File: src/rtl/simon_sound_sched.sv
`default_nettype none
// ---------------------------------------------------------------------------
// simon_sound_sched : priority speaker scheduler for tone/win/lose/high-score
// events, one square-wave note at a time.   Revision 1.0
// ---------------------------------------------------------------------------
module simon_sound_sched #(
  parameter int TICK_DIV   = 50000,
  parameter int HP0        = 56818,
  parameter int HP1        = 45454,
  parameter int HP2        = 37878,
  parameter int HP3        = 28409,
  parameter int HP_LOSE    = 113636,
  parameter int TONE_TICKS = 300,
  parameter int NOTE_TICKS = 150,
  parameter int LOSE_TICKS = 800,
  parameter int GAP_TICKS  = 20
) (
  input  logic       clk,
  input  logic       rst,
  input  logic       tone_req,
  input  logic [1:0] tone_col,
  input  logic       win_req,
  input  logic       lose_req,
  input  logic       hs_req,
  input  logic       mute,
  output logic       spk,
  output logic       busy,
  output logic [2:0] evt_id
);

  localparam int TW = $clog2(TICK_DIV);
  localparam logic [TW-1:0] TICK_LAST = TW'(TICK_DIV - 1);
  localparam int HP_LOSE_SAT = (HP_LOSE > 65535) ? 65535 : HP_LOSE;

  localparam logic [15:0] C_HP0   = 16'(HP0);
  localparam logic [15:0] C_HP1   = 16'(HP1);
  localparam logic [15:0] C_HP2   = 16'(HP2);
  localparam logic [15:0] C_HP3   = 16'(HP3);
  localparam logic [15:0] C_HPL   = 16'(HP_LOSE_SAT);
  localparam logic [15:0] C_TONE  = 16'(TONE_TICKS);
  localparam logic [15:0] C_NOTE  = 16'(NOTE_TICKS);
  localparam logic [15:0] C_LOSE  = 16'(LOSE_TICKS);
  localparam logic [15:0] C_GAP   = 16'(GAP_TICKS);

  localparam logic [1:0] S_IDLE = 2'd0;
  localparam logic [1:0] S_LOAD = 2'd1;
  localparam logic [1:0] S_PLAY = 2'd2;
  localparam logic [1:0] S_GAP  = 2'd3;

  localparam logic [2:0] EV_NONE = 3'd0;
  localparam logic [2:0] EV_TONE = 3'd1;
  localparam logic [2:0] EV_WIN  = 3'd2;
  localparam logic [2:0] EV_LOSE = 3'd3;
  localparam logic [2:0] EV_HS   = 3'd4;

  logic [1:0]    state, next_state;
  logic          pend_tone, pend_win, pend_lose, pend_hs;
  logic [1:0]    tone_col_q, cur_col;
  logic [2:0]    cur_evt, sel_evt, note_idx, last_idx;
  logic [15:0]   hp_cnt, ntick, cur_hp, dur;
  logic [TW-1:0] tick_cnt;
  logic          spk_raw;
  logic          any_pend, tick_wrap, note_done, gap_done, preempt, last_note;
  logic [1:0]    adv_state;

  function automatic logic [15:0] col_hp(input logic [1:0] c);
    case (c)
      2'd0:    col_hp = C_HP0;
      2'd1:    col_hp = C_HP1;
      2'd2:    col_hp = C_HP2;
      default: col_hp = C_HP3;
    endcase
  endfunction

  assign any_pend  = pend_tone | pend_win | pend_lose | pend_hs;
  assign tick_wrap = (tick_cnt == TICK_LAST);
  // A zero duration still ends at the first tick wrap because ntick+1 >= 0.
  assign note_done = (state == S_PLAY) && tick_wrap && (({1'b0, ntick} + 17'd1) >= {1'b0, dur});
  assign gap_done  = (state == S_GAP) && tick_wrap && (({1'b0, ntick} + 17'd1) >= {1'b0, C_GAP});
  assign preempt   = pend_lose && (cur_evt != EV_LOSE) && ((state == S_PLAY) || (state == S_GAP));
  assign last_note = (note_idx == last_idx);
  assign adv_state = !last_note ? S_PLAY : (any_pend ? S_LOAD : S_IDLE);

  always_comb begin
    sel_evt = EV_TONE;
    if (pend_lose)     sel_evt = EV_LOSE;
    else if (pend_win) sel_evt = EV_WIN;
    else if (pend_hs)  sel_evt = EV_HS;
  end

  always_comb begin
    cur_hp   = C_HP0;
    dur      = C_NOTE;
    last_idx = 3'd0;
    case (cur_evt)
      EV_TONE: begin cur_hp = col_hp(cur_col); dur = C_TONE; end
      EV_WIN:  begin cur_hp = col_hp(note_idx[1:0]); last_idx = 3'd2; end
      EV_LOSE: begin cur_hp = C_HPL; dur = C_LOSE; end
      EV_HS:   begin
        cur_hp   = col_hp((note_idx >= 3'd3) ? 2'd3 : note_idx[1:0]);
        last_idx = 3'd4;
      end
      default: ;
    endcase
  end

  always_ff @(posedge clk or posedge rst) begin
    if (rst) state <= S_IDLE;
    else     state <= next_state;
  end

  always_comb begin
    next_state = state;
    case (state)
      S_IDLE: if (any_pend) next_state = S_LOAD;
      S_LOAD: next_state = S_PLAY;
      S_PLAY: begin
        if (preempt)        next_state = S_LOAD;
        else if (note_done) next_state = (GAP_TICKS > 0) ? S_GAP : adv_state;
      end
      default: begin
        if (preempt)       next_state = S_LOAD;
        else if (gap_done) next_state = adv_state;
      end
    endcase
  end

  always_comb begin
    spk    = spk_raw & ~mute;
    busy   = (state != S_IDLE) || any_pend;
    evt_id = EV_NONE;
    if (state == S_LOAD)      evt_id = sel_evt;
    else if (state != S_IDLE) evt_id = cur_evt;
  end

  always_ff @(posedge clk or posedge rst) begin
    if (rst) begin
      pend_tone  <= 1'b0;
      pend_win   <= 1'b0;
      pend_lose  <= 1'b0;
      pend_hs    <= 1'b0;
      tone_col_q <= 2'd0;
      cur_col    <= 2'd0;
      cur_evt    <= EV_NONE;
      note_idx   <= 3'd0;
      hp_cnt     <= 16'd0;
      ntick      <= 16'd0;
      tick_cnt   <= '0;
      spk_raw    <= 1'b0;
    end else begin
      // A request landing in the LOAD cycle of its own event re-arms it.
      pend_tone <= tone_req | (pend_tone & ~((state == S_LOAD) && (sel_evt == EV_TONE)));
      pend_win  <= win_req  | (pend_win  & ~((state == S_LOAD) && (sel_evt == EV_WIN)));
      pend_lose <= lose_req | (pend_lose & ~((state == S_LOAD) && (sel_evt == EV_LOSE)));
      pend_hs   <= hs_req   | (pend_hs   & ~((state == S_LOAD) && (sel_evt == EV_HS)));
      if (tone_req) tone_col_q <= tone_col;

      case (state)
        S_IDLE: cur_evt <= EV_NONE;
        S_LOAD: begin
          cur_evt  <= sel_evt;
          cur_col  <= tone_col_q;
          note_idx <= 3'd0;
          hp_cnt   <= 16'd0;
          ntick    <= 16'd0;
          tick_cnt <= '0;
          spk_raw  <= 1'b0;
        end
        default: begin
          if ((next_state != state) || note_done || gap_done) begin
            hp_cnt   <= 16'd0;
            ntick    <= 16'd0;
            tick_cnt <= '0;
            spk_raw  <= 1'b0;
            if (next_state == S_PLAY) note_idx <= note_idx + 3'd1;
          end else begin
            if (tick_wrap) begin
              tick_cnt <= '0;
              ntick    <= ntick + 16'd1;
            end else begin
              tick_cnt <= tick_cnt + 1'b1;
            end
            if (state == S_PLAY) begin
              if (hp_cnt == cur_hp - 16'd1) begin
                hp_cnt  <= 16'd0;
                spk_raw <= ~spk_raw;
              end else begin
                hp_cnt <= hp_cnt + 16'd1;
              end
            end
          end
        end
      endcase
    end
  end

endmodule
`default_nettype wire

File: config.mk
export PLATFORM = ihp-sg13g2
export DESIGN_NAME = simon_sound_sched
export DESIGN_NICKNAME = d
export VERILOG_FILES = /design/src/rtl/simon_sound_sched.sv
export SDC_FILE = /design/constraint.sdc
export NUM_CORES = 1
export LEC_CHECK = 0
export BUFFER_PORTS_ARGS = -buffer_cell sg13g2_buf_2
export CORE_UTILIZATION = 25
export CTS_CLUSTER_DIAMETER = 40
export DETAILED_ROUTE_END_ITERATION = 16
export GPL_ROUTABILITY_DRIVEN = 0
export PLACE_DENSITY = 0.36
export SYNTH_ARGS = -nofsm -noshare
export SYNTH_HDL_FRONTEND = slang
export SYNTH_SLANG_ARGS = --single-unit
File: constraint.sdc
create_clock -name clk -period 3.3 [get_ports clk]
set_input_delay 0.33 -clock clk [delete_from_list [all_inputs] [get_ports clk]]
set_output_delay 0.33 -clock clk [all_outputs]
set_load 0.01 [all_outputs]
==> flow_summary_export.csv <==
group,metric,value,unit
sta,slew_viol_final,0,
layout,drive_above_1_share,7.55,%
clock_tree,clk_latency,0.30,ns
layout,register_area,0.00318,sq mm
layout,antenna_cells,0,
detailed_routing,drtAntennaViolNets,0,
detailed_routing,drt_iter0_drc,148,
clock_tree,numCtsBuffers,17,
floorplanning,core-area,0.0279,sq mm
synth,syn_area_per_cell,15.5,sq um
clock_tree,clock_sinks,65,
detailed_routing,firstDrtPassIters,4,
floorplanning,taps,0,
sta,fin_skew,0.00867,ns
sta,tns,0,ns
synth,synth_comb_area_leader,"simple AND/OR/NAND/NOR gates",
critical_path,path_max_fanout,8,
synth,netlist.area_leader.share,45.2,%
synth,yosysWarnings,1,
clock_tree,cts_hold_buf,0,
floorplanning,die_x,203,um
pwr,powerDensity,356,mW/mm^2
pwr,leakagePower,1.28,uW
floorplanning,row_count,44,
detailed_routing,wl,12.6,mm
status,violations,"fanout limit",
synth,synth.distinct_cells,34,
critical_path,worstSetupStartpointType,"register",
sta,fanout_violations,1,
sta,worst_pin_slew,0.391,ns
sta,fmax,468,MHz
synth,synthTopCellsByArea,"dfrbpq_1 45%, nor2_1 6.4%, xor2_1 6.0%, o21ai_1 5.4%, nand2_1 3.7%",
clock_tree,cts_buffer_depth,2,
synth,synthTopCellsByCount,"65 x dfrbpq_1, 62 x nor2_1, 42 x o21ai_1",
synth,yosys.area.top_type,"dfrbpq_1",
global_route,grt_max_degree,17,
pwr,vdd_drop_max,5.03,mV
layout,final_nets,486,
layout,multi_input_area,0.00341,sq mm
synth,synth_area,0.00705,sq mm
detailed_routing,drt-wirelength-per-cell,25.7,um
global_route,grt_first_pass_wirelength,20.5,mm
floorplanning,die_area,0.0412,sq mm
synth,synthCells,456,
detailed_routing,drc,0,
synth,yosysMostFrequentCell,"dfrbpq_1",
sta,rsz0062_at_grt,"false",
detailed_routing,dr_total_vias,3066,
critical_path,arrival,2.30,ns
critical_path,critPathCaptureType,"register",
sta,min_period,2.14,ns
place,io_buffer_count,13,
clock_tree,cts_resized,0,
floorplanning,design.portCount,14,
clock_tree,clk_pin_slew,0.03,ns
floorplanning,dieHeight,203,um
synth,synthSimpleGateAreaFrac,26.2,%
clock_tree,tritoncts,"built",
synth,ys_ff_latch,65,
hold_path,hold_path.class,"in2reg",
flow_run,cap_violations,0,
layout,fill_cells,1916,
place,dp_hpwl,9.38,mm
detailed_routing,vias_per_cell,6.26,
synth,synth_nets,465,
sta,post-route-period-util,64.7,%
synth,synthFlopType,"dfrbpq_1",
clock_tree,cts_setup_buffers,0,
synth,yosysSeqAreaShare,45.2,%
critical_path,path_class,"reg2reg",
clock_tree,cts_root_buf,"buf_8",
status,status,"complete, but fails checks",
synth,synth_compound_area_share,11.8,%
clock_tree,htreeDepth,4,
sta,final-setup-viol-count,0,
sta,relSlewSlack,84.4,%
global_route,grt_pass1_vias,3193,
synth,synth_xor_area_share,8.85,%
global_route,gr-total-overflow,0,
synth,synth_mux_area_share,1.54,%
layout,area_growth,10.8,%
critical_path,crit_required,3.47,ns
sta,final_hold_viol_count,0,
global_route,grt_antenna_before_repair,0,
sta,fin_hold_ws,0.196,ns
global_route,grt_usage,4.38,%
floorplanning,start_util,25.3,%
[cell families after synthesis]
group / after synthesis
xor gates and xnor gates: 43
muxes: 6
buffers and inverters: 53
DFF: 65
AOI/OAI and AO/OA: 84
and+or+nand+nor: 205
[final cells by class]
class,instances,share of cell area [%]
multi-input cells,338,43.6
flip-flops and latches,65,40.7
inverters,19,1.32
clock inverters,15,1.04
clock buffers,17,9.59
repair buffers,36,3.65
[placed cells by master (no fill, tap or decap), types with 11 or more instances in the layout]
| master | synthesis | final |
|---|---|---|
| a21oi_1 | 19 | 19 |
| a22oi_1 | 11 | 11 |
| buf_1 | 14 | 23 |
| buf_16 | 0 | 16 |
| buf_2 | 14 | 13 |
| dfrbpq_1 | 65 | 65 |
| inv_1 | 19 | 34 |
| nand2_1 | 36 | 36 |
| nand3_1 | 19 | 19 |
| nand4_1 | 14 | 14 |
| nor2_1 | 62 | 62 |
| nor2b_1 | 13 | 13 |
| nor3_1 | 12 | 12 |
| o21ai_1 | 42 | 42 |
| xnor2_1 | 14 | 14 |
| xor2_1 | 29 | 29 |
[through the flow]
stage               cells  area (sq um)  total power (uW)  util (%)  setup WS [ns]
global route          490          7810              2930      28.0          0.963
finish                490          7810              2780      28.0           1.16
global placement      458          6980              1760      25.1           1.24
detailed placement    458          6980              1760      25.1           1.15
floorplan             456          7050              1630         -           1.62
CTS                   490          7810              2820      28.0           1.15
[state kept, by name, indices dropped and copies added (netlist names)]
name / count
hp_cnt: 16
state: 2
pend_win: 1
tone_col_q: 2
pend_hs: 1
tick_cnt: 16
spk_raw: 1
ntick: 16
cur_evt: 3
cur_col: 2
pend_lose: 1
note_idx: 3
pend_tone: 1
[layer usage]
layer | vias to the layer above | track usage (%) | routed length [um]
Metal1 | 1654 | - | -
Metal2 | 1358 | 11.0 | 6930
Metal3 | 52 | 6.97 | 5510
Metal4 | 2 | 0 | 161
Metal5 | - | 0 | 2
[path summary, 6_finish.rpt]
check                                  from          end  slack [ns]  cells past startpoint
worst max register to register  tick_cnt[8]    hp_cnt[3]        1.16                     10
min in group asynchronous               rst    hp_cnt[4]        0.32                      2
worst min-delay path                win_req     pend_win        0.20                      2
max in group asynchronous               rst  note_idx[1]        2.12                      5
worst max-delay path            tick_cnt[8]    hp_cnt[3]        1.16                     10
worst min register to register    ntick[15]    ntick[15]        0.28                      1
[power by group]
part / internal, uW / switching, uW
registers: 1150 / 55.6
clock network: 738 / 306
logic: 180 / 355
[critical path, stage by stage (launching register included)]
cell and delay (ns):
dfrbpq_1 0.20, and2_2 0.14, and4_1 0.21, nand3_1 0.25, or4_1 0.26, or4_1 0.22
and2_1 0.17, a21oi_2 0.10, buf_1 0.17, buf_1 0.21, nor2_1 0.08
Power figures use the tool's default switching activity.
